### src/rtl/xfer_sample_sequencer.sv
// -----------------------------------------------------------------------------
// xfer_sample_sequencer
//
// Moves one L1A event at a time from the per-channel sample FIFO bank into
// the ring buffer. Event-ready pulses (RDY) are queued in a small pending
// counter. For each queued event the sequencer does the following:
//   - pops the L1A/header FIFO with a one-cycle L1A_RD_EN;
//   - waits until every used sample FIFO holds data;
//   - reads the FIFOs channel-major: NSAMP samples of channel 0, then
//     channel 1, and so on.
// RDENA is a contiguous NCHAN*NSAMP-cycle burst. RB_WADDR is the ring-buffer
// address paired with each RDENA cycle. The downstream mux/write stage delays
// both by two clocks to form its write enable.
//
// Optional feature (compile-time macro XFER_SEQ_ERRCNT_EN):
//   defined   -> ERRCNT is a 16-bit saturating count of UNDERRUN pulses
//   undefined -> ERRCNT is tied to zero and no counter is built
//
// Parameters
//   NCHAN   channels read per event (1..16)
//   NSAMP   samples per channel per event (1..255)
//   RB_AW   ring-buffer address width
//   PEND_W  pending-event counter width
//
// Ports
//   CLK        in   system clock
//   RST        in   synchronous active-high reset
//   JTAG_MODE  in   JTAG readout owns the FIFOs; sequencer aborts / idles
//   RDY        in   1-clk pulse: one new event complete in the sample FIFOs
//   F16_MT     in   per-channel FIFO empty flags
//   CHAN       out  channel currently being read
//   RDENA      out  read strobe for FIFO CHAN
//   L1A_RD_EN  out  1-clk pulse: pop the L1A/header FIFO
//   RB_WADDR   out  ring-buffer address paired with RDENA
//   XSTATE     out  FSM state code (debug)
//   BUSY       out  high in every state except IDLE and JTAG
//   PEND       out  number of queued events
//   PEND_OVF   out  sticky: RDY arrived while PEND was at its maximum
//   UNDERRUN   out  1-clk pulse: a read was issued to an empty FIFO
//   ERRCNT     out  underrun count (zero unless XFER_SEQ_ERRCNT_EN)
//
// All outputs are registered; RST returns every output to zero.
// -----------------------------------------------------------------------------
module xfer_sample_sequencer #(
    parameter int NCHAN  = 16,
    parameter int NSAMP  = 8,
    parameter int RB_AW  = 11,
    parameter int PEND_W = 3
) (
    input  logic              CLK,
    input  logic              RST,
    input  logic              JTAG_MODE,
    input  logic              RDY,
    input  logic [15:0]       F16_MT,
    output logic [3:0]        CHAN,
    output logic              RDENA,
    output logic              L1A_RD_EN,
    output logic [RB_AW-1:0]  RB_WADDR,
    output logic [2:0]        XSTATE,
    output logic              BUSY,
    output logic [PEND_W-1:0] PEND,
    output logic              PEND_OVF,
    output logic              UNDERRUN,
    output logic [15:0]       ERRCNT
);

    typedef enum logic [2:0] {
        ST_IDLE = 3'd0,
        ST_L1A  = 3'd1,
        ST_CHK  = 3'd2,
        ST_XFER = 3'd3,
        ST_DONE = 3'd4,
        ST_JTAG = 3'd5
    } state_t;

    localparam logic [3:0]        CHAN_LAST = 4'(NCHAN - 1);
    localparam logic [7:0]        SAMP_LAST = 8'(NSAMP - 1);
    localparam logic [3:0]        CHAN_ONE  = 4'd1;
    localparam logic [7:0]        SAMP_ONE  = 8'd1;
    localparam logic [RB_AW-1:0]  WADDR_ONE = RB_AW'(1);
    localparam logic [PEND_W-1:0] PEND_ONE  = PEND_W'(1);
    localparam logic [PEND_W-1:0] PEND_MAX  = {PEND_W{1'b1}};
    // Only the FIFOs of channels actually read take part in the "all ready" test.
    localparam logic [15:0]       CH_MASK   = (NCHAN >= 16) ? 16'hFFFF
                                                            : 16'((1 << NCHAN) - 1);

    state_t            state;
    state_t            state_nxt;
    logic [7:0]        scnt;
    logic [7:0]        scnt_nxt;
    logic [3:0]        chan_nxt;
    logic              rdena_nxt;
    logic              l1a_nxt;
    logic              busy_nxt;
    logic              underrun_nxt;
    logic              last_smp;
    logic              fifos_ready;
    logic              pend_dec;
    logic [PEND_W-1:0] pend_nxt;
    logic              ovf_nxt;

    assign XSTATE      = state;
    assign last_smp    = (scnt == SAMP_LAST) && (CHAN == CHAN_LAST);
    assign fifos_ready = ((F16_MT & CH_MASK) == 16'h0000);

    // -------------------------------------------------------------------------
    // State register and registered outputs
    // -------------------------------------------------------------------------
    always_ff @(posedge CLK) begin
        if (RST) begin
            state     <= ST_IDLE;
            scnt      <= '0;
            CHAN      <= '0;
            RDENA     <= 1'b0;
            L1A_RD_EN <= 1'b0;
            BUSY      <= 1'b0;
            UNDERRUN  <= 1'b0;
            RB_WADDR  <= '0;
            PEND      <= '0;
            PEND_OVF  <= 1'b0;
        end else begin
            state     <= state_nxt;
            scnt      <= scnt_nxt;
            CHAN      <= chan_nxt;
            RDENA     <= rdena_nxt;
            L1A_RD_EN <= l1a_nxt;
            BUSY      <= busy_nxt;
            UNDERRUN  <= underrun_nxt;
            PEND      <= pend_nxt;
            PEND_OVF  <= ovf_nxt;
            // The address advances after every read cycle, so the next read
            // (even of the next event) lands on the following slot.
            if (RDENA) begin
                RB_WADDR <= RB_WADDR + WADDR_ONE;
            end
        end
    end

    // -------------------------------------------------------------------------
    // Next-state logic
    // -------------------------------------------------------------------------
    always_comb begin
        state_nxt = state;
        // JTAG ownership wins from any state; an event in flight is dropped.
        if (JTAG_MODE && (state != ST_JTAG)) begin
            state_nxt = ST_JTAG;
        end else begin
            unique case (state)
                ST_IDLE: if (PEND != '0) state_nxt = ST_L1A;
                ST_L1A:  state_nxt = ST_CHK;
                ST_CHK:  if (fifos_ready) state_nxt = ST_XFER;
                ST_XFER: if (last_smp) state_nxt = ST_DONE;
                ST_DONE: state_nxt = ST_IDLE;
                ST_JTAG: if (!JTAG_MODE) state_nxt = ST_IDLE;
                default: state_nxt = ST_IDLE;
            endcase
        end
    end

    // -------------------------------------------------------------------------
    // Output logic (values loaded into the output registers at the next edge)
    // -------------------------------------------------------------------------
    always_comb begin
        chan_nxt     = '0;
        scnt_nxt     = '0;
        rdena_nxt    = (state_nxt == ST_XFER);
        l1a_nxt      = (state_nxt == ST_L1A);
        busy_nxt     = (state_nxt == ST_L1A) || (state_nxt == ST_CHK) ||
                       (state_nxt == ST_XFER) || (state_nxt == ST_DONE);
        underrun_nxt = (state == ST_XFER) && F16_MT[CHAN];

        // Entering XFER from CHK leaves channel and sample at zero.
        if ((state == ST_XFER) && (state_nxt == ST_XFER)) begin
            if (scnt == SAMP_LAST) begin
                scnt_nxt = '0;
                chan_nxt = CHAN + CHAN_ONE;
            end else begin
                scnt_nxt = scnt + SAMP_ONE;
                chan_nxt = CHAN;
            end
        end
    end

    // -------------------------------------------------------------------------
    // Pending-event counter
    // -------------------------------------------------------------------------
    assign pend_dec = (state == ST_L1A);

    always_comb begin
        pend_nxt = PEND;
        ovf_nxt  = PEND_OVF;
        if (RDY && !pend_dec) begin
            if (PEND == PEND_MAX) begin
                ovf_nxt = 1'b1;
            end else begin
                pend_nxt = PEND + PEND_ONE;
            end
        end else if (!RDY && pend_dec) begin
            pend_nxt = PEND - PEND_ONE;
        end
    end

    // -------------------------------------------------------------------------
    // Optional underrun counter
    // -------------------------------------------------------------------------
`ifdef XFER_SEQ_ERRCNT_EN
    function automatic logic [15:0] sat_inc16(input logic [15:0] v);
        return (v == 16'hFFFF) ? v : (v + 16'd1);
    endfunction

    logic [15:0] errcnt_q;

    // Counts on the same edge that raises UNDERRUN, so the two stay aligned.
    always_ff @(posedge CLK) begin
        if (RST) begin
            errcnt_q <= '0;
        end else if (underrun_nxt) begin
            errcnt_q <= sat_inc16(errcnt_q);
        end
    end

    assign ERRCNT = errcnt_q;
`else
    assign ERRCNT = 16'h0000;
`endif

endmodule

### config.mk
export PLATFORM = ihp-sg13g2
export DESIGN_NAME = xfer_sample_sequencer
export DESIGN_NICKNAME = d
export VERILOG_FILES = /design/src/rtl/xfer_sample_sequencer.sv
export SDC_FILE = /design/constraint.sdc
export NUM_CORES = 1
export LEC_CHECK = 0
export BUFFER_PORTS_ARGS = -buffer_cell sg13g2_buf_2
export CORE_UTILIZATION = 28
export DETAILED_ROUTE_END_ITERATION = 6
export MAX_ROUTING_LAYER = Metal4
export PLACE_DENSITY = 0.56
export SYNTH_ARGS = -nofsm -noshare
export SYNTH_HDL_FRONTEND = slang
export SYNTH_SLANG_ARGS = --single-unit
### constraint.sdc
create_clock -name CLK -period 1.5 [get_ports CLK]
set_input_delay 0 -clock CLK [delete_from_list [all_inputs] [get_ports CLK]]
set_output_delay 0 -clock CLK [all_outputs]
set_load 0.05 [all_outputs]
### Word level (Yosys, flattened, before mapping)

Index checks and enable logic that the tools add are counted.

* input port bits: 20
* register bits: 34
* output and inout port bits: 42

* eq/ne operators: 13
* $add $sub $neg: 5
* bitwise gates (word level): 1
* reductions and logical operators: 19
* mux-type cells: 11
* magnitude comparators: 1

Operators with widths (number)
* $mux W3: 8
* $logic_not A16 Y1: 1
* $pmux W3 S5: 1
* $eq A3 B2 Y1 const B: 4
* $add A11 B1 Y11 const B: 1
* $eq A3 B3 Y1 const B: 3
* $add A8 B1 Y8 const B: 1
* $eq A8 B3 Y1 const B: 1
* $eq A3 B1 Y1 const B: 2
* $logic_and A1 B1 Y1: 6
* $lt A4 B5 Y1 const B: 1
* $add A4 B1 Y4 const B: 1
* $bmux W1 S4: 1
* $eq A4 B4 Y1 const B: 1
* $reduce_and A2 Y1: 2
* $add A3 B1 Y3 const B: 1
* $logic_not A3 Y1: 1
* $logic_or A1 B1 Y1: 3
* $ne A3 B3 Y1 const B: 1
* $reduce_bool A3 Y1: 1
* $reduce_or A3 Y1: 1
* $sub A3 B1 Y3 const B: 1
* $logic_not A1 Y1: 2
* $ne A2 B2 Y1 const B: 1
* other kinds (4): 4

### Longest topological paths before layout

* depth in word-level cells: 9
* depth in mapped cells: 6

### Least setup slack after synthesis

OpenSTA, ideal clock, no wires.

* kind: register -> register
* from: register CHAN[0]
* to: register scnt[5]
* cell stages (with the launch flop): 7
* data required time: 1378 ps
* library setup time: 122 ps
* arrival: 1084 ps
* path slack: 293 ps
* buffers on the path: 1
* clock period less this slack: 1207 ps
* path through: dfrbpq_1 buf_2 nand4_1 nor4_1 nor2_1 a21oi_2 nor3_1

* longest elaborated chain between the ends: 9

RTL lines
* from (decl): line 55 `output logic [3:0] CHAN,`
* from (signal assigned): line 124 `CHAN <= chan_nxt;`
* $eq A4 B4 Y1: line 103 `assign last_smp = (scnt == SAMP_LAST) && (CHAN == CHAN_LAST);`
* $logic_and A1 B1 Y1: line 103
* $mux W3: line 152 `ST_XFER: if (last_smp) state_nxt = ST_DONE;`
* $pmux W3 S5: line 148 `unique case (state)`
* $mux W3: line 145 `if (JTAG_MODE && (state != ST_JTAG)) begin`
* $eq A3 B2 Y1: line 173 `if ((state == ST_XFER) && (state_nxt == ST_XFER)) begin`
* $logic_and A1 B1 Y1: line 173
* $not A1 Y1 (no source line)
* $reduce_or A3 Y1 (no source line)
* to (signal assigned): line 123 `scnt <= scnt_nxt;`
* to (decl): line 89 `logic [7:0] scnt;`

Every way passes these cells.
A chain may end at the register's enable or synchronous reset.

### Worst setup path after layout

* from: register scnt[4]
* to: register state[2], in the netlist XSTATE[2]

* longest elaborated chain between the ends: 5

RTL lines
* $eq A8 B3 Y1: line 103
* $logic_and A1 B1 Y1: line 103
* $mux W3: line 152
* $pmux W3 S5: line 148
* $mux W3: line 145
* to (signal assigned): line 122 `state <= state_nxt;`
* to (decl): line 87 `state_t state;`

Every way passes these cells.

==> summary.txt <==
Status
  – Status: finished, final reports clean

Cells and area
  – Final net count: a little over 300
  – FILL cells: 750
  – Area of all placed cells without fillers: ~4200 um2
  – Area occupied by registers: roughly 1700 um2
  – Final Util: 36.4%
  – N_diodes: 0
  – Layout area overhead: 25.3%
  – Multi-input gate area: 1470 um2
  – Share of layout cells above drive strength 1: ~20%

Min path
  – Cell depth of the worst hold path: 5
  – Hold path start: RDY
  – Min-Delay Endpoint: PEND[1]
  – Hold Path Class: in2reg

GRT
  – First-pass GRT wire length: between 9 and 10 mm
  – Initial antenna violation count: 0
  – Gr usage total: between 5 and 6%
  – Vias in the first global route: 1541
  – Largest net degree at the start of global routing: 9
  – Grt ovf: 0

Setup path
  – Type of the worst setup path: reg2reg
  – Critical Path End Type: flip-flop
  – Worst-path maximum fanout: 5
  – Type of origin of the critical path: flip-flop
  – Worst r2r src: scnt[4]
  – Crit path arrival time: between 1000 and 1500 ps
  – Reg2reg end: XSTATE[2]
  – Worst Path Required: between 1500 and 2000 ps
  – R2R Setup Slk: 290 ps
  – R2R depth: 5

Logic synthesis
  – Post-synthesis sequential area ratio: about 50%
  – Yosys cell types: 30
  – Synth Cell Area: 3350 um2
  – Ys Warns: 1
  – Post-Syn Instances: 196
  – Seq cells post-synth: 34
  – Mean post-synth cell area: 17.1 um2

Drt
  – Total number of vias: about 1.5k
  – Initial drt markers: 77
  – WL per Instance: 20.7 um
  – Initial DRT Pass Iterations: 4
  – Final ANT Viol Nets: 0
  – Total wire length: 6.03 mm
  – Drt drc: 0
  – Detailed-route vias per instance: 4.97

Power
  – Internal Power: 1530 uW
  – Sw Share: 18.9%
  – Logic pwr share: 9.2%
  – Leak Pwr: 0.471 uW
  – Pwr dens: 449 nW/um2
  – NetSw: 357 uW
  – Clock share of power: 24.0%
  – VDD IR-drop max: 0.00359 V
  – Total power: 1880 uW
  – Seq pwr share: 66.8%

STA
  – Final period utilization: 80.6%
  – Final Hold Viols: 0
  – Minimum clock period: 1210 ps
  – Max-fanout violation count: 0
  – Pins over their slew limit: 0
  – TNS Setup: 0 ps
  – Unrepaired setup endpoints after global routing: false
  – Max frequency: 0.827 GHz
  – Relative slew slack: roughly 88%
  – Final setup fails: 0
  – Worst-Margin Slew: 306 ps
  – Setup Skew: around 3.3 ps

Place
  – Post-Place Cell Area: around 4000 um2
  – GPL Wtd Cong: about 0.7
  – PortBufs: 45
  – Final HPWL DP: a little under 5 mm

Floorplan
  – Core Rows: 28
  – Full die area: roughly 21000 um2
  – Core area: between 10000 and 15000 um2
  – TAP cells: 0
  – Die W: 144 um
  – Initial Util: 29.1%
  – Die H: roughly 140 um
  – I/O pin total: 62

Run
  – MaxCap Viol Count: 0

Clock network
  – Clock Latency Late Sink: between 200 and 250 ps
  – Clock Path Buffers: 2
  – Clk slew on worst S/H paths: around 40 ps
  – CTS buffer count: 9
  – Clock sinks: 34
  – Setup Buffers After CTS: 0
  – Clock root buffer: buf_4
  – # H-tree levels: 3
  – CTS tree: done
-- metal layers --
layer | GRT usage (%) | share of wire (%) | routed length (um) | vias up
Metal3 | 7.24 | 51 | 3050 | 8
Metal1 | - | - | - | 829
Metal5 | - | 0 | 0 | -
Metal4 | 0 | 0.41 | 25 | 0
Metal2 | 8.90 | 49 | 2950 | 614
-- flip-flops by register name, indices dropped and copies added, names as in the netlist --
register / count
L1A_RD_EN: 1
RB_WADDR: 11
RDENA: 1
CHAN: 4
UNDERRUN: 1
scnt: 8
PEND_OVF: 1
PEND: 3
BUSY: 1
XSTATE: 3
-- placed cells by master, fill, tap and decap left out, types with 2 or more instances in the layout --
master | synthesis | routed
a21oi_1 | 8 | 8
a21oi_2 | 2 | 2
and2_1 | 5 | 5
and4_1 | 2 | 2
buf_1 | 19 | 7
buf_2 | 2 | 45
buf_4 | 0 | 9
dfrbpq_1 | 34 | 34
dlygate4sd3_1 | 0 | 2
inv_1 | 9 | 15
mux4_1 | 5 | 5
nand2_1 | 9 | 9
nand2b_1 | 3 | 3
nand3_1 | 7 | 7
nand4_1 | 7 | 7
nor2_1 | 29 | 29
nor3_1 | 11 | 11
nor4_1 | 9 | 9
or4_1 | 2 | 2
tiehi | 1 | 34
tielo | 1 | 16
xnor2_1 | 7 | 7
xor2_1 | 15 | 15
-- power groups by stage --
stage          logic, uW  clock network, uW  registers, uW
4_1_cts              172                471           1260
3_5_place_dp         168                  0           1270
6_report             173                452           1260
2_1_floorplan        104                  0           1300
3_3_place_gp         167                  0           1270
5_1_grt              189                507           1260
-- worst max-delay path: stages, from the launching register on --
cell	delay [ps]
dfrbpq_1	220
or4_1	260
nor3_2	200
nand3_1	160
or3_1	180
a21oi_2	70
-- per-stage QoR --
stage,std cells,hold slack [ps],setup WS (ps)
2_1_floorplan,244,58.7,293
3_3_place_gp,275,164,340
3_5_place_dp,275,169,315
4_1_cts,292,74.0,297
5_1_grt,292,92.5,223
6_report,292,89.5,291
-- what timing repair did --
action                                 4_1_cts  5_1_grt
resized for setup                            0        0
hold buffers                                 2        0
endpoints found under the hold margin        5        0
-- area by class of cell --
cell class,count,share of cell area [%]
Sequential cell,34,39.7
Clock buffer,9,3.11
Clock inverter,6,0.778
Inverter,9,1.17
Tie cell,50,8.64
Multi-Input combinational cell,130,34.9
Timing Repair Buffer,54,11.7
-- kinds of logic (layout without fill, tap and decap cells) --
family | count (synthesis) | after routing | synth area share, %
buf+inv | 30 | 78 | 6.12
flops | 34 | 34 | 49.7
simple gates | 91 | 91 | 24.7
mux | 5 | 5 | 5.68
other cells | 2 | 50 | 0.433
compound gates | 12 | 12 | 3.84
xor+xnor | 22 | 22 | 9.53
-- synth_stat cells, drive strengths merged --
| cell | number | area [um2] |
|---|---|---|
| dfrbpq | 34 | 1670 |
| nor2 | 29 | 210 |
| buf | 21 | 156 |
| xor2 | 15 | 218 |
| nor3 | 12 | 116 |
| a21oi | 10 | 102 |
| inv | 9 | 49.0 |
| nand2 | 9 | 65.3 |
| nor4 | 9 | 98.0 |
| nand3 | 7 | 63.5 |
| nand4 | 7 | 76.2 |
| xnor2 | 7 | 102 |
| and2 | 5 | 45.4 |
| mux4 | 5 | 191 |
| nand2b | 3 | 27.2 |
| and4 | 2 | 29.0 |
| or2 | 2 | 20.0 |
| or4 | 2 | 29.0 |
| a21o | 1 | 12.7 |
| a221oi | 1 | 14.5 |
| and3 | 1 | 12.7 |
| nand3b | 1 | 12.7 |
| nor2b | 1 | 9.07 |
| or3 | 1 | 12.7 |
| tiehi | 1 | 7.26 |
| tielo | 1 | 7.26 |
-- how the worst max path moves through the flow --
| stage | from | to | slack, ps | depth (start not counted) |
|---|---|---|---|---|
| after detailed placement | scnt[4] | XSTATE[2] | 310 | 5 |
| final | scnt[4] | XSTATE[2] | 290 | 5 |
| after floorplan | CHAN[0] | scnt[5] | 290 | 6 |
| after global routing | scnt[4] | XSTATE[2] | 220 | 5 |
| after global placement | scnt[4] | XSTATE[2] | 340 | 5 |
| after CTS | scnt[4] | XSTATE[2] | 300 | 5 |
(Power assumes the default switching activity.)
